The PDK used here is IHP SG13G2 with a modified .lib file: the timing, capacitance and power values were changed, while the .lef, .gds and wire RC files are unchanged. All results below are for the modified .lib, and differ from what the original PDK gives.

[src/rtl/fetch_queue.sv]
// fetch_queue: instruction fetch unit feeding a DEPTH-entry FIFO for decode.
// Optional halt-on-opcode-F behaviour is enabled by defining FETCH_HALT_EN.
//
// Ports:
//   clk           - sole clock, rising edge
//   reset         - asynchronous reset, active low
//   mem_req       - instruction memory read request (FETCH state only)
//   mem_addr      - fetch PC, stable while mem_req=1
//   mem_valid     - read data valid for mem_addr, sampled only with mem_req=1
//   mem_rdata     - instruction word {opcode[7:4], operand[3:0]}
//   instr_valid   - queue head holds a valid instruction
//   instr_ready   - decode accepts the head entry
//   instr_opcode  - head opcode
//   instr_operand - head operand
//   instr_pc      - address the head instruction was fetched from
//   redirect      - flush queue and restart fetch at redirect_addr
//   redirect_addr - new fetch address
//   halted        - fetch stopped by a halt opcode (0 without FETCH_HALT_EN)

module fetch_queue #(
    parameter int DEPTH = 4
) (
    input  logic       clk,
    input  logic       reset,
    output logic       mem_req,
    output logic [3:0] mem_addr,
    input  logic       mem_valid,
    input  logic [7:0] mem_rdata,
    output logic       instr_valid,
    input  logic       instr_ready,
    output logic [3:0] instr_opcode,
    output logic [3:0] instr_operand,
    output logic [3:0] instr_pc,
    input  logic       redirect,
    input  logic [3:0] redirect_addr,
    output logic       halted
);

    localparam int PW = $clog2(DEPTH);
    localparam int CW = PW + 1;

    localparam logic [CW-1:0] FULL  = CW'(DEPTH);
    localparam logic [CW-1:0] ONE_C = CW'(1);
    localparam logic [PW-1:0] ONE_P = PW'(1);

    typedef enum logic [1:0] {
        FETCH      = 2'd0,
        WAIT_SPACE = 2'd1
`ifdef FETCH_HALT_EN
        ,
        HALT       = 2'd2
`endif
    } state_t;

    state_t state;
    state_t state_n;

    logic [3:0]    pc;
    logic [CW-1:0] count;
    logic [CW-1:0] count_n;
    logic [PW-1:0] rd_ptr;
    logic [PW-1:0] wr_ptr;
    logic [PW-1:0] rd_nxt;

    // Entry layout: {pc[11:8], opcode[7:4], operand[3:0]}
    logic [11:0] q [DEPTH];
    logic [11:0] head;
    logic [11:0] new_entry;

    logic push;
    logic pop;

    // Gated by reset so no request is visible while reset is held.
    assign mem_req     = reset && (state == FETCH);
    assign mem_addr    = pc;
    assign instr_valid = (count != '0);

    assign push      = mem_req && mem_valid && !redirect;
    assign pop       = instr_valid && instr_ready;
    assign rd_nxt    = rd_ptr + ONE_P;
    assign new_entry = {pc, mem_rdata};

    assign instr_pc      = head[11:8];
    assign instr_opcode  = head[7:4];
    assign instr_operand = head[3:0];

`ifdef FETCH_HALT_EN
    logic halt_op;
    assign halt_op = (mem_rdata[7:4] == 4'hF);
    assign halted  = (state == HALT);
`else
    assign halted  = 1'b0;
`endif

    always_comb begin
        count_n = count;
        if (push && !pop) begin
            count_n = count + ONE_C;
        end else if (!push && pop) begin
            count_n = count - ONE_C;
        end
    end

    // FETCH is only ever entered with count < DEPTH, so a push never
    // overflows and no response is ever dropped.
    always_comb begin
        state_n = state;
        if (redirect) begin
            state_n = FETCH;
        end else begin
            unique case (state)
                FETCH: begin
                    if (push) begin
                        if (count_n == FULL) begin
                            state_n = WAIT_SPACE;
                        end
`ifdef FETCH_HALT_EN
                        if (halt_op) begin
                            state_n = HALT;
                        end
`endif
                    end
                end
                WAIT_SPACE: begin
                    if (count_n < FULL) begin
                        state_n = FETCH;
                    end
                end
`ifdef FETCH_HALT_EN
                HALT: begin
                    state_n = HALT;
                end
`endif
                default: begin
                    state_n = FETCH;
                end
            endcase
        end
    end

    always_ff @(posedge clk or negedge reset) begin
        if (!reset) begin
            state  <= FETCH;
            pc     <= 4'd0;
            count  <= '0;
            rd_ptr <= '0;
            wr_ptr <= '0;
            head   <= 12'd0;
        end else begin
            state <= state_n;
            if (redirect) begin
                pc     <= redirect_addr;
                count  <= '0;
                rd_ptr <= '0;
                wr_ptr <= '0;
            end else begin
                count <= count_n;
                if (push) begin
                    pc     <= pc + 4'd1;
                    wr_ptr <= wr_ptr + ONE_P;
                end
                if (pop) begin
                    rd_ptr <= rd_nxt;
                end
                // Head register tracks the entry at the read pointer after
                // this edge; a push into an (about to be) empty queue goes
                // straight to the head for single-cycle latency.
                if (push && (count == '0 ||
                             (count == ONE_C && pop))) begin
                    head <= new_entry;
                end else if (pop && count > ONE_C) begin
                    head <= q[rd_nxt];
                end
            end
        end
    end

    always_ff @(posedge clk) begin
        if (push) begin
            q[wr_ptr] <= new_entry;
        end
    end

endmodule

[config.mk]
export PLATFORM = ihp-sg13g2
export DESIGN_NAME = fetch_queue
export DESIGN_NICKNAME = d
export VERILOG_FILES = /design/src/rtl/fetch_queue.sv
export SDC_FILE = /design/constraint.sdc
export NUM_CORES = 1
export LEC_CHECK = 0
export BUFFER_PORTS_ARGS = -buffer_cell sg13g2_buf_1
export CORE_AREA = 18 18 151 128
export DETAILED_ROUTE_END_ITERATION = 16
export DIE_AREA = 0 0 169 146
export GPL_TIMING_DRIVEN = 0
export LIB_FILES = /design/modified/sg13g2_stdcell_typ_1p20V_25C.lib
export SLEW_MARGIN = 15
export SYNTH_ARGS = -nofsm -noshare
export SYNTH_HDL_FRONTEND = slang
export SYNTH_SLANG_ARGS = --single-unit
[constraint.sdc]
create_clock -name clk -period 1.65 [get_ports clk]
set_clock_uncertainty 0.1 [all_clocks]
set_input_delay 0.0825 -clock clk [delete_from_list [all_inputs] [get_ports clk]]
set_output_delay 0.0825 -clock clk [all_outputs]
set_load 0.03 [all_outputs]
[ihp-sg13g2_excerpts/config.mk]
# From ihp-sg13g2/config.mk (excerpt)
# The design's config.mk overrides what is set with ?=.
export DONT_USE_CELLS += \
sg13g2_lgcp_1 \
sg13g2_sighold \
sg13g2_slgcp_1 \
sg13g2_dfrbp_2
export IO_PLACER_V ?= Metal2
export IO_PLACER_H ?= Metal3
export MIN_ROUTING_LAYER    ?= Metal2
export MAX_ROUTING_LAYER    ?= Metal5
[ihp-sg13g2_excerpts/tech.lef]
# From ihp-sg13g2/lef/sg13g2_tech.lef (excerpt)
LAYER Metal1
  TYPE ROUTING ;
  DIRECTION HORIZONTAL ;
  PITCH 0.42 ;
  WIDTH 0.16 ;
END Metal1
LAYER Metal2
  TYPE ROUTING ;
  DIRECTION VERTICAL ;
  PITCH 0.48 ;
  WIDTH 0.20 ;
END Metal2
LAYER Metal3
  TYPE ROUTING ;
  DIRECTION HORIZONTAL ;
  PITCH 0.42 ;
  WIDTH 0.20 ;
END Metal3
LAYER Metal4
  TYPE ROUTING ;
  DIRECTION VERTICAL ;
  PITCH 0.48 ;
  WIDTH 0.20 ;
END Metal4
LAYER Metal5
  TYPE ROUTING ;
  DIRECTION HORIZONTAL ;
  PITCH 0.42 ;
  WIDTH 0.20 ;
END Metal5
# From ihp-sg13g2/lef/sg13g2_stdcell.lef (excerpt)
SITE CoreSite
  CLASS CORE ;
  SIZE 0.48 BY 3.78 ;
END CoreSite
[ihp-sg13g2_excerpts/setRC.tcl]
# From ihp-sg13g2/setRC.tcl (excerpt)
# kohm/um and pF/um, for estimates until the routed wires are extracted.
set_layer_rc -layer Metal2 -resistance 2.53519E-03 -capacitance 1.69121E-04
set_layer_rc -layer Metal3 -resistance 1.54329E-03 -capacitance 1.82832E-04
set_layer_rc -layer Metal4 -resistance 6.31424E-04 -capacitance 1.66454E-04
set_layer_rc -layer Metal5 -resistance 6.84051E-04 -capacitance 8.57431E-05
set_wire_rc -signal -resistance 2.07259E-03 -capacitance 1.73072E-04
set_wire_rc -clock -resistance 2.48603E-03 -capacitance 1.44812E-04
[ihp-sg13g2_excerpts/modified/cells.lib]
/* Modified .lib (not the original IHP SG13G2 values) */
/* Excerpt of the modified library that the flow read. Cells: for some kinds of gate, the type with
   the most instances after synthesis of the first run. It also covers part of the worst setup path
   after synthesis of the first run. Some of that path's arcs have their delay table, with only the
   index points near the path's slews and loads. Of an arc's conditions, only those that set its
   delay on the path are kept. The other tables are samples, cut to their first index points.
   Everything else is left out. */
/* /design/modified/sg13g2_stdcell_typ_1p20V_25C.lib (modified) */
library (sg13g2_stdcell_typ_1p20V_25C) {
  delay_model : table_lookup;
  capacitive_load_unit (1,pf);
  leakage_power_unit : "1pW";
  time_unit : "1ns";
  voltage_unit : "1V";
  nom_voltage : 1.2;
  power_lut_template (POWER_7x7ds1) {
    variable_1 : input_transition_time;
    variable_2 : total_output_net_capacitance;
  }
  lu_table_template (TIMING_DELAY_7x7ds1) {
    variable_1 : input_net_transition;
    variable_2 : total_output_net_capacitance;
  }
  power_lut_template (passive_POWER_7x1ds1) {
    variable_1 : input_transition_time;
  }
  cell (sg13g2_a21oi_1) {
    area : 9.072;
    cell_leakage_power : 82.4234;
    pin (Y) {
      direction : "output";
      function : "!((A1*A2)+B1)";
      max_capacitance : 0.3;
    }
    pin (A1) {
      direction : "input";
      capacitance : 0.00367698;
      rise_capacitance : 0.00364282;
      fall_capacitance : 0.00371114;
    }
    pin (A2) {
      direction : "input";
      capacitance : 0.00372038;
      rise_capacitance : 0.0037769;
      fall_capacitance : 0.00366386;
    }
    pin (B1) {
      direction : "input";
      capacitance : 0.00351151;
      rise_capacitance : 0.00359754;
      fall_capacitance : 0.0034255;
    }
  }
  cell (sg13g2_a22oi_1) {
    area : 10.8486;
    pin (Y) {
      direction : "output";
      function : "!((A1*A2)+(B1*B2))";
      max_capacitance : 0.3;
      timing () {
        related_pin : "B1";
        timing_sense : negative_unate;
        timing_type : combinational;
        when : "(A1 * !A2)";
        cell_fall (TIMING_DELAY_7x7ds1) {
          index_1 ("0.0186, 0.0966");
          index_2 ("0.001, 0.0234");
          values ( \
            "0.0349677, 0.117945", \
            "0.0579158, 0.1511" \
          );
        }
      }
    }
    pin (A1) {
      direction : "input";
      capacitance : 0.0037864;
      rise_capacitance : 0.0037583;
      fall_capacitance : 0.00381451;
    }
    pin (A2) {
      direction : "input";
      capacitance : 0.00377674;
      rise_capacitance : 0.00383941;
      fall_capacitance : 0.00371408;
    }
    pin (B1) {
      direction : "input";
      capacitance : 0.0037062;
      rise_capacitance : 0.00387356;
      fall_capacitance : 0.00353885;
    }
    pin (B2) {
      direction : "input";
      capacitance : 0.00367878;
      rise_capacitance : 0.00375612;
      fall_capacitance : 0.00360144;
    }
  }
  cell (sg13g2_and2_1) {
    area : 9.072;
    cell_leakage_power : 103.208;
    pin (X) {
      direction : "output";
      function : "(A*B)";
      max_capacitance : 0.3;
      timing () {
        related_pin : "A";
        timing_sense : positive_unate;
        timing_type : combinational;
        cell_rise (TIMING_DELAY_7x7ds1) {
          index_1 ("0.0186, 0.0966");
          index_2 ("0.001, 0.0234");
          values ( \
            "0.0437563, 0.0891541", \
            "0.0650016, 0.111042" \
          );
        }
      }
    }
    pin (A) {
      direction : "input";
      capacitance : 0.00289852;
      rise_capacitance : 0.00290058;
      fall_capacitance : 0.00289644;
    }
    pin (B) {
      direction : "input";
      capacitance : 0.00289118;
      rise_capacitance : 0.00295203;
      fall_capacitance : 0.00283032;
    }
  }
  cell (sg13g2_buf_2) {
    area : 9.072;
    cell_leakage_power : 165.206;
    pin (X) {
      direction : "output";
      function : "A";
      max_capacitance : 0.6;
      timing () {
        related_pin : "A";
        timing_sense : positive_unate;
        timing_type : combinational;
        cell_rise (TIMING_DELAY_7x7ds1) {
          index_1 ("0.0966, 0.174, 0.3294");
          index_2 ("0.0468, 0.078, 0.1296");
          values ( \
            "0.161429, 0.204271, 0.274734", \
            "0.18662, 0.229529, 0.300079", \
            "0.225123, 0.267332, 0.337472" \
          );
        }
      }
    }
    pin (A) {
      direction : "input";
      capacitance : 0.00369316;
      rise_capacitance : 0.00375483;
      fall_capacitance : 0.00363148;
    }
  }
  cell (sg13g2_dfrbpq_1) {
    area : 48.9888;
    cell_leakage_power : 490.095;
    pin (Q) {
      direction : "output";
      function : "IQ";
      max_capacitance : 0.3;
      timing () {
        related_pin : "CLK";
        timing_sense : non_unate;
        timing_type : rising_edge;
        cell_rise (TIMING_DELAY_7x7ds1) {
          index_1 ("0.0186, 0.0966, 0.174");
          index_2 ("0.0234, 0.039, 0.0648");
          values ( \
            "0.248143, 0.296657, 0.377151", \
            "0.290866, 0.33951, 0.419604", \
            "0.31948, 0.368112, 0.448193" \
          );
        }
      }
    }
    pin (CLK) {
      direction : "input";
      capacitance : 0.00285277;
      rise_capacitance : 0.00305843;
      fall_capacitance : 0.00261283;
      internal_power () {
        rise_power (passive_POWER_7x1ds1) {
          index_1 ("0.0186, 0.0966, 0.174");
          values ( \
            "0.00762229, 0.00735574, 0.00737396" \
          );
        }
      }
    }
    pin (D) {
      direction : "input";
      capacitance : 0.00146221;
      rise_capacitance : 0.00145182;
      fall_capacitance : 0.00147261;
    }
    pin (RESET_B) {
      direction : "input";
      capacitance : 0.00523926;
      rise_capacitance : 0.00524949;
      fall_capacitance : 0.00523073;
    }
    ff (IQ,IQN) {
      clear : "RESET_B'";
      clocked_on : "CLK";
      next_state : "D";
    }
  }
  cell (sg13g2_inv_1) {
    area : 5.4432;
    cell_leakage_power : 31.5016;
    pin (Y) {
      direction : "output";
      function : "!(A)";
      max_capacitance : 0.3;
      timing () {
        related_pin : "A";
        timing_sense : negative_unate;
        timing_type : combinational;
        cell_rise (TIMING_DELAY_7x7ds1) {
          index_1 ("0.0186, 0.0966");
          index_2 ("0.001, 0.0234, 0.039");
          values ( \
            "0.0178913, 0.0738603, 0.111479", \
            "0.0346551, 0.11082, 0.149938" \
          );
        }
      }
    }
    pin (A) {
      direction : "input";
      capacitance : 0.00364166;
      rise_capacitance : 0.00370738;
      fall_capacitance : 0.00357595;
    }
  }
  cell (sg13g2_mux2_1) {
    area : 18.144;
    cell_leakage_power : 118.243;
    pin (X) {
      direction : "output";
      function : "(!S*A0)+(S*A1)";
      max_capacitance : 0.3;
      internal_power () {
        related_pin : "S";
        rise_power (POWER_7x7ds1) {
          index_1 ("0.0186, 0.0966");
          index_2 ("0.001, 0.0234, 0.039");
          values ( \
            "0.00544606, 0.00567442, 0.00569092", \
            "0.00539126, 0.00560804, 0.00564308" \
          );
        }
      }
    }
    pin (A0) {
      direction : "input";
      capacitance : 0.00330885;
      rise_capacitance : 0.00335938;
      fall_capacitance : 0.00325832;
    }
    pin (A1) {
      direction : "input";
      capacitance : 0.00343269;
      rise_capacitance : 0.00348301;
      fall_capacitance : 0.00338236;
    }
    pin (S) {
      direction : "input";
      capacitance : 0.00600987;
      rise_capacitance : 0.00606494;
      fall_capacitance : 0.0059548;
    }
  }
  cell (sg13g2_mux4_1) {
    area : 38.1024;
    pin (X) {
      direction : "output";
      function : "(A0*(!S0*!S1))+(A1*(S0*!S1))+(A2*(!S0*S1))+(A3*(S0*S1))";
      max_capacitance : 0.3;
      timing () {
        related_pin : "S0";
        timing_sense : negative_unate;
        timing_type : combinational;
        when : "(A2 * !A3 * S1)";
        cell_fall (TIMING_DELAY_7x7ds1) {
          index_1 ("0.174, 0.3294");
          index_2 ("0.001, 0.0234");
          values ( \
            "0.23891, 0.313168", \
            "0.2731, 0.347182" \
          );
        }
      }
    }
    pin (A0) {
      direction : "input";
      capacitance : 0.00331106;
      rise_capacitance : 0.0033628;
      fall_capacitance : 0.00325931;
    }
    pin (A1) {
      direction : "input";
      capacitance : 0.00328409;
      rise_capacitance : 0.00333265;
      fall_capacitance : 0.00323554;
    }
    pin (A2) {
      direction : "input";
      capacitance : 0.00330945;
      rise_capacitance : 0.00335913;
      fall_capacitance : 0.00325977;
    }
    pin (A3) {
      direction : "input";
      capacitance : 0.00338294;
      rise_capacitance : 0.00343123;
      fall_capacitance : 0.00333464;
    }
    pin (S0) {
      direction : "input";
      capacitance : 0.00981605;
      rise_capacitance : 0.0116985;
      fall_capacitance : 0.00793361;
    }
    pin (S1) {
      direction : "input";
      capacitance : 0.00597148;
      rise_capacitance : 0.00603723;
      fall_capacitance : 0.00590573;
    }
  }
  cell (sg13g2_nand2_1) {
    area : 7.2576;
    cell_leakage_power : 49.5598;
    pin (Y) {
      direction : "output";
      function : "!(A*B)";
      max_capacitance : 0.3;
      timing () {
        related_pin : "B";
        timing_sense : negative_unate;
        timing_type : combinational;
        cell_rise (TIMING_DELAY_7x7ds1) {
          index_1 ("0.0186, 0.0966");
          index_2 ("0.001, 0.0234, 0.039");
          values ( \
            "0.0209185, 0.0712872, 0.105493", \
            "0.0412669, 0.105444, 0.14063" \
          );
        }
      }
      internal_power () {
        related_pin : "B";
        rise_power (POWER_7x7ds1) {
          index_1 ("0.0186, 0.0966");
          index_2 ("0.001, 0.0234, 0.039");
          values ( \
            "0.00174552, 0.00187754, 0.00185545", \
            "0.00160901, 0.00175573, 0.00176038" \
          );
        }
      }
    }
    pin (A) {
      direction : "input";
      capacitance : 0.00328996;
      rise_capacitance : 0.00333751;
      fall_capacitance : 0.00324241;
    }
    pin (B) {
      direction : "input";
      capacitance : 0.00339506;
      rise_capacitance : 0.00352947;
      fall_capacitance : 0.00326063;
    }
  }
  cell (sg13g2_nor2_1) {
    area : 7.2576;
    cell_leakage_power : 40.6325;
    pin (Y) {
      direction : "output";
      function : "!(A+B)";
      max_capacitance : 0.3;
      timing () {
        related_pin : "A";
        timing_sense : negative_unate;
        timing_type : combinational;
        cell_rise (TIMING_DELAY_7x7ds1) {
          index_1 ("0.0186, 0.0966, 0.174");
          index_2 ("0.001, 0.0234, 0.039");
          values ( \
            "0.0343973, 0.141792, 0.215411", \
            "0.0538007, 0.167313, 0.241179", \
            "0.0643438, 0.189581, 0.264389" \
          );
        }
      }
    }
    pin (A) {
      direction : "input";
      capacitance : 0.0040441;
      rise_capacitance : 0.0040062;
      fall_capacitance : 0.00408201;
    }
    pin (B) {
      direction : "input";
      capacitance : 0.00388235;
      rise_capacitance : 0.00398038;
      fall_capacitance : 0.0037843;
    }
  }
  cell (sg13g2_o21ai_1) {
    area : 9.072;
    cell_leakage_power : 91.1808;
    pin (Y) {
      direction : "output";
      function : "!((A1+A2)*B1)";
      max_capacitance : 0.3;
      timing () {
        related_pin : "A1";
        timing_sense : negative_unate;
        timing_type : combinational;
        cell_rise (TIMING_DELAY_7x7ds1) {
          index_1 ("0.0186, 0.0966, 0.174");
          index_2 ("0.001, 0.0234");
          values ( \
            "0.0701836, 0.234808", \
            "0.100116, 0.268834", \
            "0.119578, 0.297953" \
          );
        }
      }
    }
    pin (A1) {
      direction : "input";
      capacitance : 0.00350641;
      rise_capacitance : 0.00360275;
      fall_capacitance : 0.00341008;
    }
    pin (A2) {
      direction : "input";
      capacitance : 0.00347422;
      rise_capacitance : 0.00366864;
      fall_capacitance : 0.00327981;
    }
    pin (B1) {
      direction : "input";
      capacitance : 0.00333802;
      rise_capacitance : 0.0034316;
      fall_capacitance : 0.00324443;
    }
  }
  cell (sg13g2_or2_1) {
    area : 9.072;
    cell_leakage_power : 58.5964;
    pin (X) {
      direction : "output";
      function : "(A+B)";
      max_capacitance : 0.3;
      timing () {
        related_pin : "A";
        timing_sense : positive_unate;
        timing_type : combinational;
        cell_rise (TIMING_DELAY_7x7ds1) {
          index_1 ("0.0186, 0.0966, 0.174");
          index_2 ("0.001, 0.0234, 0.039");
          values ( \
            "0.0394567, 0.0856387, 0.116042", \
            "0.0654713, 0.11202, 0.14246", \
            "0.0822479, 0.129405, 0.159816" \
          );
        }
      }
    }
    pin (A) {
      direction : "input";
      capacitance : 0.002765;
      rise_capacitance : 0.00275442;
      fall_capacitance : 0.00277557;
    }
    pin (B) {
      direction : "input";
      capacitance : 0.00257277;
      rise_capacitance : 0.00263084;
      fall_capacitance : 0.0025147;
    }
  }
  cell (sg13g2_tiehi) {
    area : 7.2576;
    cell_leakage_power : 44.7109;
    pin (L_HI) {
      direction : "output";
      function : "1";
    }
  }
  cell (sg13g2_xnor2_1) {
    area : 14.5152;
    cell_leakage_power : 109.07;
    pin (Y) {
      direction : "output";
      function : "!(A^B)";
      max_capacitance : 0.3;
      timing () {
        related_pin : "A";
        timing_sense : non_unate;
        timing_type : combinational;
        cell_rise (TIMING_DELAY_7x7ds1) {
          index_1 ("0.0186, 0.0966, 0.174");
          index_2 ("0.001, 0.0234");
          values ( \
            "0.0484125, 0.165909", \
            "0.0729246, 0.194539", \
            "0.088152, 0.219267" \
          );
        }
      }
    }
    pin (A) {
      direction : "input";
      capacitance : 0.00579044;
      rise_capacitance : 0.00582463;
      fall_capacitance : 0.00575626;
    }
    pin (B) {
      direction : "input";
      capacitance : 0.00524096;
      rise_capacitance : 0.0052629;
      fall_capacitance : 0.00521902;
    }
  }
}
Results with the modified .lib:
## The excerpt's cells in the synthesized netlist of the first run

Instances and area:

| cell | count | area (um^2) |
|---|---|---|
| dfrbpq_1 | 72 | 3527.2 |
| mux2_1 | 48 | 870.9 |
| nand2_1 | 21 | 152.4 |
| a21oi_1 | 16 | 145.2 |
| inv_1 | 14 | 76.2 |
| mux4_1 | 12 | 457.2 |
| a22oi_1 | 12 | 130.2 |
| nor2_1 | 10 | 72.6 |
| xnor2_1 | 8 | 116.1 |
| buf_2 | 5 | 45.4 |
| o21ai_1 | 4 | 36.3 |
| or2_1 | 2 | 18.1 |
| and2_1 | 1 | 9.1 |
| tiehi | 1 | 7.3 |
| types not in the excerpt (15) | 37 | 415.5 |
| total | 263 | 6079.6 |

## Worst setup path after synthesis of the first run, arc by arc

OpenSTA, ideal clock, no wires.

| start of the path | value |
|---|---|
| kind | register to register |
| launch clock arrival | 0.0000 ns |

Arc by arc:

| cell | pins | transitions | input transition (ns) | fanout | output load (pF) | arc delay (ns) | arrival at the output (ns) |
|---|---|---|---|---|---|---|---|
| dfrbpq_1 | CLK to Q | rise to rise | 0.0000 | 4 | 0.0388 | 0.2860 | 0.2860 |
| buf_2 | A to X | rise to rise | 0.1848 | 10 | 0.0886 | 0.2467 | 0.5326 |
| mux4_1 | S0 to X | rise to fall | 0.1855 | 1 | 0.0033 | 0.2489 | 0.7816 |
| nand2_1 | B to Y | fall to rise | 0.0381 | 1 | 0.0039 | 0.0329 | 0.8145 |
| a22oi_1 | B1 to Y | rise to fall | 0.0342 | 1 | 0.0015 | 0.0414 | 0.8558 |

| at the end point | value |
|---|---|
| arrival | 0.8558 ns |
| data required time | 1.4099 ns |
| setup slack | 0.5540 ns |

Results with the modified .lib:
==> flow_metrics.env, run 1 <==
export IMPL_leakage_nw=347
export IMPL_grt_max_degree=17
export IMPL_worstSetupEndpointType="register"
export IMPL_synth_area_leaders="dfrbpq_1 (58%), mux2_1 (14%), mux4_1 (7.5%)"
export IMPL_grt_pass1_wl_um=17800
export IMPL_final_antenna_net_count=0
export IMPL_slowest_delay_ns=0.37
export IMPL_yosysSeqAreaShare=0.580
export IMPL_synth_cell_type_count=29
export IMPL_hold_viol_final=0
export IMPL_total_power_mw=3.81
export IMPL_vias=2348
export IMPL_fmax_ghz=0.633
export IMPL_grt_ovfl_total=0
export IMPL_stdcell_area_mm2=0.00761
export IMPL_critPathTopFamily="buffers and inverters"
export IMPL_grt_util_metal4=0
export IMPL_synth_area_leader_cell="dfrbpq_1"
export IMPL_route_detailed_drc=0
export IMPL_yosysTopAreaCellShare=0.580
export IMPL_grt_usage=0.0669
export IMPL_cp_num_buf_inv=3
export IMPL_cellPowerDensity_mw_per_mm2=500
export IMPL_viasPerCell=5.73
export IMPL_synthFlopType="dfrbpq_1"
export IMPL_rows=28
export IMPL_initial_core_util=0.434
export IMPL_syn_area_per_cell_um2=23.1
export IMPL_clkSinkCount=72
export IMPL_drt_wl_total_um=11400
export IMPL_slew_violations=0
export IMPL_crit_fanout=8
export IMPL_cts_tree="done"
export IMPL_port_buffers=34
export IMPL_insertion_delay_ns=0.38
export IMPL_vdd_drop_max_v=0.00491
export IMPL_start_kind="register"
export IMPL_wl_per_cell_um=27.8
export IMPL_crit_type="register to register"
export IMPL_ys_warn_count=1
export IMPL_path_clk_slew_ns=0.04
export IMPL_finalSetupViolCount=0
export IMPL_drv_fanout=1
export IMPL_dpl_instance_area_mm2=0.00681
export IMPL_rsz0062_at_grt="false"
export IMPL_outcome="finished with violations"
export IMPL_die_w_um=169
export IMPL_fin_crit_ns=1.58
export IMPL_arrival_ns=1.73
export IMPL_root_buffer="buf_4"
export IMPL_metal2_usage=0.170
export IMPL_first_iter_violations=143
export IMPL_worstMarginPinSlew_ns=0.411
export IMPL_die_h_um=146
export IMPL_die_area_mm2=0.0247
export IMPL_cp_slowest_cell="dlygate4sd3_1"
export IMPL_cap_viol_max_count=0
export IMPL_grt_pass1_vias=2562
export IMPL_syn_cell_area_mm2=0.00608
export IMPL_critPathRequiredTime_ns=1.80
export IMPL_grt_antenna_before_repair=0
export IMPL_gp_congestion=0.456
export IMPL_ys_ff_latch=72
export IMPL_drive_above_1_share=0.0756
export IMPL_io_pins=36
export IMPL_relSlewSlack=0.836
export IMPL_diodes=0
export IMPL_fin_crit_sh=0.957
export IMPL_nets=421
export IMPL_core_area_mm2=0.0140
export IMPL_grt_util_metal3=0.105
export IMPL_syn_to_final_growth_pct=25.2
export IMPL_hold_path_class="input pin to register"
export IMPL_top_usage_layer="Metal2"
export IMPL_dr_pass1_iters=4
export IMPL_cts_buffer_depth=2
export IMPL_syn_inst=263
export IMPL_postCtsSetupRepairBufs=0
export IMPL_worst_hold_slack_ns=0.0151
export IMPL_post_dp_hpwl_um=8180
export IMPL_cts_buffers=17
export IMPL_violations="max-fanout violations"
export IMPL_htreeDepth=4
export IMPL_tap_cells=0
export IMPL_crit_chain="buf_1 > or2_1 > nor4_2 > buf_2 > a22oi_1 > dlygate4sd3_1"
==> sequential cells by signal, summed over array words and instances (netlist names) <==
signal	count
head	12
wr_ptr	2
q	48
rd_ptr	2
state	1
mem_addr	4
count	3
==> cell families after synthesis <==
family	share of synthesized area
multiplexers	0.218
other	0.00239
flip-flops	0.580
XOR/XNOR	0.0239
AND/OR/NAND/NOR	0.0842
AO/OA/AOI/OAI	0.0554
buffers and inverters	0.0355
==> metal layers <==
metal | wire length, µm | share of wire | vias up
Metal1 | - | - | 1242
Metal2 | 6250 | 0.55 | 1076
Metal3 | 5040 | 0.44 | 30
Metal4 | 102 | 0.0090 | 0
Metal5 | 0 | 0 | -
==> final cells by class <==
| class | instances | area, µm² |
|---|---|---|
| fillers | 755 | 6410 |
| flip-flops and latches | 72 | 3530 |
| multi-input cells | 161 | 2320 |
| repair buffers | 75 | 738 |
| clock buffers | 25 | 450 |
| tie cells | 49 | 356 |
| plain buffers | 14 | 140 |
| inverters | 14 | 76.2 |
==> stage by stage <==
step / setup WS (ns) / utilization / std cells / setup TNS (ns)
2_1_floorplan: 0.554 / - / 310 / 0
3_3_place_gp: -0.281 / 0.476 / 344 / -11.88
3_5_place_dp: -0.340 / 0.486 / 364 / -12.09
4_1_cts: 0.0706 / 0.542 / 410 / 0
5_1_grt: 0.00323 / 0.543 / 410 / 0
6_report: 0.0714 / 0.543 / 410 / 0
==> cells in the mapped netlist, drive strengths merged (4+ instances only) <==
master	instances
nand2	21
inv	14
buf	14
mux4	12
xnor2	8
mux2	48
o21ai	4
nand3b	4
dfrbpq	72
nor4	4
nor2	11
a21oi	16
nand3	7
a22oi	12
==> worst paths after layout <==
check                      startpoint          end  slack (ns)  depth (start not counted)
max                          count[1]      head[0]        0.07                          6
min                          redirect  mem_addr[0]        0.02                          3
max reg2reg                  count[1]      head[0]        0.07                          6
min reg2reg                   q[3][3]      q[3][3]        0.24                          1
max in group asynchronous       reset      head[9]        1.05                          3
min in group asynchronous       reset  mem_addr[0]        0.09                          2
==> power breakdown <==
group	internal [mW]	total, mW	switching, mW
Combinational	0.223	0.529	0.306
Sequential	1.91	2.04	0.132
Clock	0.698	1.24	0.541
==> worst min-delay path, cell delays in order <==
cell and delay [ns]:
buf_1 0.07, buf_1 0.18, o21ai_1 0.12
==> what timing repair did <==
item,4_1_cts,5_1_grt
endpoints found under the setup margin,0,16
hold buffers,21,0
gates resized for setup,0,2
hold endpoints to repair,47,0
==> cell usage in the layout (no fill, tap or decap), types with 12 or more instances in the layout <==
cell | synthesis | routed
dfrbpq_1 | 72 | 72
buf_1 | 5 | 65
mux2_1 | 48 | 48
tiehi | 1 | 48
nand2_1 | 21 | 21
dlygate4sd3_1 | 0 | 21
a21oi_1 | 16 | 16
buf_8 | 0 | 16
inv_1 | 14 | 14
mux4_1 | 12 | 12
a22oi_1 | 12 | 12
No activity file was read; power rests on OpenSTA's default activity.
==> inputs of run 2 (changes only) <==
Settings changed: CORE_AREA 18 18 151 128 to 20 20 153 130, DIE_AREA 0 0 169 146 to 0 0 173 150.
Results with the modified .lib:
==> run 2 against run 1 <==
Compared with the run above: the run still ends with max-fanout violations unresolved; critical path depth unchanged; sequential power is essentially flat; highest routed layer unchanged; fmax up 1.7%; sequential share of layout area about the same.
==> flow_metrics.env, run 2 (synthesis results as in run 1) <==
export IMPL_outcome="finished with violations"
export IMPL_violations="max-fanout violations"
export IMPL_critPathRequiredTime_ns=1.80
export IMPL_tns_ns=0
export IMPL_grt_max_degree=17
export IMPL_ff2ff_setup_slack_ns=0.1
export IMPL_crit_type="register to register"
export IMPL_fin_crit_ns=1.55
export IMPL_htreeDepth=4
export IMPL_relSlewSlack=0.841
export IMPL_largest_register="q"
export IMPL_cp_endpoint="head[0]"
export IMPL_rows=28
export IMPL_grt_pass1_vias=2533
export IMPL_pre_cts_ws_ns=-0.325
export IMPL_multiInputGateArea_mm2=0.00232
export IMPL_start_kind="register"
export IMPL_p_int_mw=2.83
export IMPL_cellPowerDensity_mw_per_mm2=501
export IMPL_final_common_cell="dfrbpq_1"
export IMPL_slowest_delay_ns=0.38
export IMPL_cp_slowest_cell="dlygate4sd3_1"
export IMPL_dr_pass1_iters=4
export IMPL_insertion_delay_ns=0.38
export IMPL_fin_crit_sh=0.941
export IMPL_post_dp_hpwl_um=8380
export IMPL_die_w_um=173
export IMPL_post_route_util=0.543
export IMPL_fillerInstances=749
export IMPL_cp_startpoint="count[1]"
export IMPL_die_area_mm2=0.0260
export IMPL_root_buffer="buf_4"
export IMPL_drt_wl_total_um=11300
export IMPL_r2r_end="head[0]"
export IMPL_postCtsSetupRepairBufs=0
export IMPL_clockPowerShare=0.326
export IMPL_gp_congestion=0.501
export IMPL_vdd_drop_max_v=0.00716
export IMPL_worst_slack_ns=0.0979
export IMPL_fmax_ghz=0.644
export IMPL_vias=2282
export IMPL_rr_worst_depth=6
export IMPL_drive_above_1_share=0.0732
export IMPL_wl_metal2_um=5950
export IMPL_grt_ovfl_total=0
export IMPL_wl_per_cell_um=27.5
export IMPL_cts_tree="done"
export IMPL_io_pins=36
export IMPL_swShare=0.257
export IMPL_nets=421
export IMPL_place_inst=364
export IMPL_worstMarginPinSlew_ns=0.400
export IMPL_path_clk_slew_ns=0.04
export IMPL_initial_core_util=0.434
export IMPL_power_frac_comb=0.140
export IMPL_largest_register_ffs=48
export IMPL_dpl_instance_area_mm2=0.00681
export IMPL_clkSinkCount=72
export IMPL_regArea_mm2=0.00353
export IMPL_port_buffers=34
export IMPL_grt_antenna_before_repair=0
export IMPL_p_switching_mw=0.981
export IMPL_arrival_ns=1.70
export IMPL_worst_hold_slack_ns=0.00237
export IMPL_tap_cells=0
export IMPL_cts_buffer_depth=2
export IMPL_grt_usage=0.0627
export IMPL_final_antenna_net_count=0
export IMPL_rsz0062_at_grt="false"
export IMPL_crit_fanout=8
export IMPL_core_area_mm2=0.0140
export IMPL_wl_metal3_um=5260
export IMPL_layout_common_cells="dfrbpq_1 (72), buf_1 (66), mux2_1 (48), tiehi (48)"
export IMPL_cts_buffers=17
export IMPL_fin_cells=410
export IMPL_syn_to_final_growth_pct=25.1
export IMPL_hold_viol_final=0
export IMPL_leakage_nw=349
export IMPL_drv_fanout=1
export IMPL_total_power_mw=3.81
export IMPL_diodes=0
export IMPL_route_detailed_drc=0
export IMPL_first_iter_violations=85
export IMPL_crit_chain="buf_1 > or2_1 > nor4_2 > buf_2 > a22oi_1 > dlygate4sd3_1"
export IMPL_stdcell_area_mm2=0.00761
export IMPL_worstSetupEndpointType="register"
export IMPL_cap_viol_max_count=0
export IMPL_dr_wl_metal4_um=53
export IMPL_hold_path_class="input pin to register"
export IMPL_seqPwrFrac=0.534
export IMPL_r2r_start="count[1]"
export IMPL_die_h_um=150
export IMPL_viasPerCell=5.57
export IMPL_slew_violations=0
export IMPL_grt_pass1_wl_um=17600
export IMPL_finalSetupViolCount=0
## run 2: power by group through the flow
stage	sequential (mW)	clock, mW	combinational [mW]
final	2.04	1.24	0.533
after global routing	2.06	1.33	0.584
after CTS	2.04	1.26	0.540
after detailed placement	2.06	0	0.499
after global placement	2.05	0	0.477
after floorplan	2.09	0	0.275
## run 2: routing by layer
layer,track usage,part of all wire,vias to the layer above
Metal3,0.104,0.47,12
Metal5,0,0,-
Metal2,0.153,0.53,1023
Metal1,-,-,1247
Metal4,0,0.0047,0
## run 2: how the worst min path moves through the flow
stage	startpoint	end	slack [ns]	cells past startpoint
floorplan	redirect	mem_addr[0]	0.07	1
global placement	redirect_addr[2]	mem_addr[2]	0.15	3
detailed placement	redirect_addr[2]	mem_addr[2]	0.16	3
CTS	redirect	mem_addr[0]	0.003	3
global route	redirect	mem_addr[0]	0.03	3
finish	redirect	mem_addr[0]	0.002	3
## run 2: repair_timing
action                                  4_1_cts  5_1_grt
endpoints found under the setup margin        0        8
endpoints found under the hold margin        47        0
hold buffers                                 21        0
resized for setup                             0        1
## run 2: final cells by class
cell class / count / share of cell area
plain buffers: 14 / 0.0184
clock buffers: 25 / 0.0591
inverters: 14 / 0.0100
multi-input cells: 161 / 0.305
flip-flops and latches: 72 / 0.464
tie cells: 49 / 0.0467
repair buffers: 75 / 0.0968
## run 2: worst max-delay path: cells and delay by family, from the launching register on
kind            cells  cell delay (ns)
compound gates      1             0.06
simple gates        2             0.36
buf+inv             3             0.69
flops               1             0.21
==> inputs of run 3 (changes only) <==
Settings changed: RECOVER_POWER set to 100.
Clock period 1.65 ns to 1.45 ns, I/O delays scaled along.
Results with the modified .lib:
==> run 3 against run 2 <==
Compared with the run above: the flow finishes with violations (negative hold slack, max-fanout violations); combinational power up 12%; register-to-register slack worse by 0.03 ns; wire length is essentially flat; critical path type unchanged; largest cell class unchanged.
==> flow_metrics.env, run 3 (synthesis results as in run 1) <==
export IMPL_slew_violations=0
export IMPL_ff2ff_setup_slack_ns=0.07
export IMPL_path_clk_slew_ns=0.04
export IMPL_violations="negative hold slack, max-fanout violations"
export IMPL_swShare=0.258
export IMPL_crit_type="register to register"
export IMPL_rr_worst_depth=8
export IMPL_top_layer_used="Metal4"
export IMPL_htreeDepth=4
export IMPL_wl_metal2_um=5930
export IMPL_cellPowerDensity_mw_per_mm2=570
export IMPL_grt_antenna_before_repair=0
export IMPL_io_pins=36
export IMPL_leakage_nw=348
export IMPL_fin_crit_sh=0.950
export IMPL_root_buffer="buf_4"
export IMPL_critPathRequiredTime_ns=1.59
export IMPL_core_area_mm2=0.0140
export IMPL_die_area_mm2=0.0260
export IMPL_initial_core_util=0.434
export IMPL_start_kind="register"
export IMPL_post_dp_hpwl_um=8380
export IMPL_worst_hold_slack_ns=-0.00142
export IMPL_fmax_ghz=0.726
export IMPL_grt_pass1_wl_um=17600
export IMPL_r2r_end="head[3]"
export IMPL_tap_cells=0
export IMPL_hold_path_class="input pin to asynchronous set/reset pin"
export IMPL_nets=420
export IMPL_die_w_um=173
export IMPL_power_frac_comb=0.138
export IMPL_grt_ovfl_total=0
export IMPL_route_detailed_drc=0
export IMPL_hold_viol_final=1
export IMPL_worstSetupEndpointType="register"
export IMPL_largest_register_ffs=48
export IMPL_syn_to_final_growth_pct=24.9
export IMPL_outcome="finished with violations"
export IMPL_tns_ns=0
export IMPL_grt_usage=0.0627
export IMPL_wl_metal3_um=5290
export IMPL_fin_crit_ns=1.38
export IMPL_fin_cells=409
export IMPL_cp_endpoint="head[3]"
export IMPL_cts_buffers=17
export IMPL_port_buffers=34
export IMPL_clockPowerShare=0.327
export IMPL_diodes=0
export IMPL_layout_common_cells="dfrbpq_1 (72), buf_1 (62), mux2_1 (48), tiehi (48), nand2_1 (21)"
export IMPL_grt_max_degree=17
export IMPL_drive_above_1_share=0.0831
export IMPL_worstMarginPinSlew_ns=0.314
export IMPL_largest_register="q"
export IMPL_p_switching_mw=1.12
export IMPL_rows=28
export IMPL_dr_wl_metal4_um=54
export IMPL_cp_startpoint="count[1]"
export IMPL_first_iter_violations=107
export IMPL_gp_congestion=0.501
export IMPL_cts_buffer_depth=2
export IMPL_arrival_ns=1.52
export IMPL_p_int_mw=3.21
export IMPL_final_antenna_net_count=0
export IMPL_finalSetupViolCount=0
export IMPL_cts_tree="done"
export IMPL_cap_viol_max_count=0
export IMPL_vdd_drop_max_v=0.00847
export IMPL_stdcell_area_mm2=0.00759
export IMPL_r2r_start="count[1]"
export IMPL_viasPerCell=5.58
export IMPL_vias=2281
export IMPL_dr_pass1_iters=4
export IMPL_die_h_um=150
export IMPL_seqPwrFrac=0.535
export IMPL_drt_wl_total_um=11300
export IMPL_relSlewSlack=0.875
export IMPL_final_common_cell="dfrbpq_1"
export IMPL_clkSinkCount=72
export IMPL_dpl_instance_area_mm2=0.00681
export IMPL_crit_fanout=8
export IMPL_grt_pass1_vias=2526
export IMPL_place_inst=364
export IMPL_drv_fanout=1
export IMPL_insertion_delay_ns=0.38
export IMPL_wl_per_cell_um=27.6
==> run 3: changes by cell type in the layout (fill, tap and decap cells not counted), sizes merged <==
| cell | change |
|---|---|
| dlygate4sd3 | -1 |
==> run 3: layout make-up <==
cell class              instances  area, µm²
fillers                       756       6430
flip-flops and latches         72       3530
multi-input cells             161       2320
repair buffers                 74        737
clock buffers                  25        450
tie cells                      49        356
plain buffers                  14        125
inverters                      14       76.2
==> run 3: per-stage QoR <==
stage / util / worst slack [ns] / total power [mW] / hold slack, ns
6_report: 0.542 / 0.0726 / 4.33 / -0.00142
5_1_grt: 0.542 / -0.0236 / 4.51 / 0.00680
4_1_cts: 0.542 / 0.0310 / 4.36 / 0.0513
3_5_place_dp: 0.486 / -0.515 / 2.91 / 0.145
3_3_place_gp: 0.476 / -0.469 / 2.88 / 0.138
2_1_floorplan: - / 0.354 / 2.69 / 0.0606
==> run 3: repair_timing <==
item                                    CTS  global route
endpoints found under the setup margin   36            24
hold buffers                             20             0
gates resized for setup                   5             1
pin swaps                                 1             1
hold endpoints to repair                 48             0
setup buffers                             0             1
==> run 3: power groups by stage <==
stage / combinational, mW / sequential [mW] / clock (mW)
final: 0.596 / 2.32 / 1.41
after global routing: 0.652 / 2.35 / 1.51
after CTS: 0.603 / 2.32 / 1.44
after detailed placement: 0.568 / 2.34 / 0
after global placement: 0.543 / 2.34 / 0
after floorplan: 0.313 / 2.38 / 0
==> run 3: worst min path at each step <==
stage / slack, ns / depth (start not counted) / to
floorplan: 0.06 / 1 / mem_addr[0]
global placement: 0.14 / 3 / mem_addr[2]
detailed placement: 0.15 / 3 / mem_addr[2]
CTS: 0.05 / 4 / state[0]
global route: 0.007 / 1 / head[7]
finish: -0.001 / 1 / mem_addr[0]
==> run 3: worst max-delay path, cell delays in order (launching register included) <==
cell and delay (ns):
dfrbpq_1 0.21, buf_1 0.14, or2_1 0.13, nor4_2 0.13, buf_4 0.14, buf_2 0.10, buf_2 0.16, a21oi_1 0.06
a22oi_1 0.07
==> run 3: layer usage <==
metal   track usage  vias up
Metal1            -     1244
Metal5            0        -
Metal3        0.105       14
Metal4            0        0
Metal2        0.152     1023
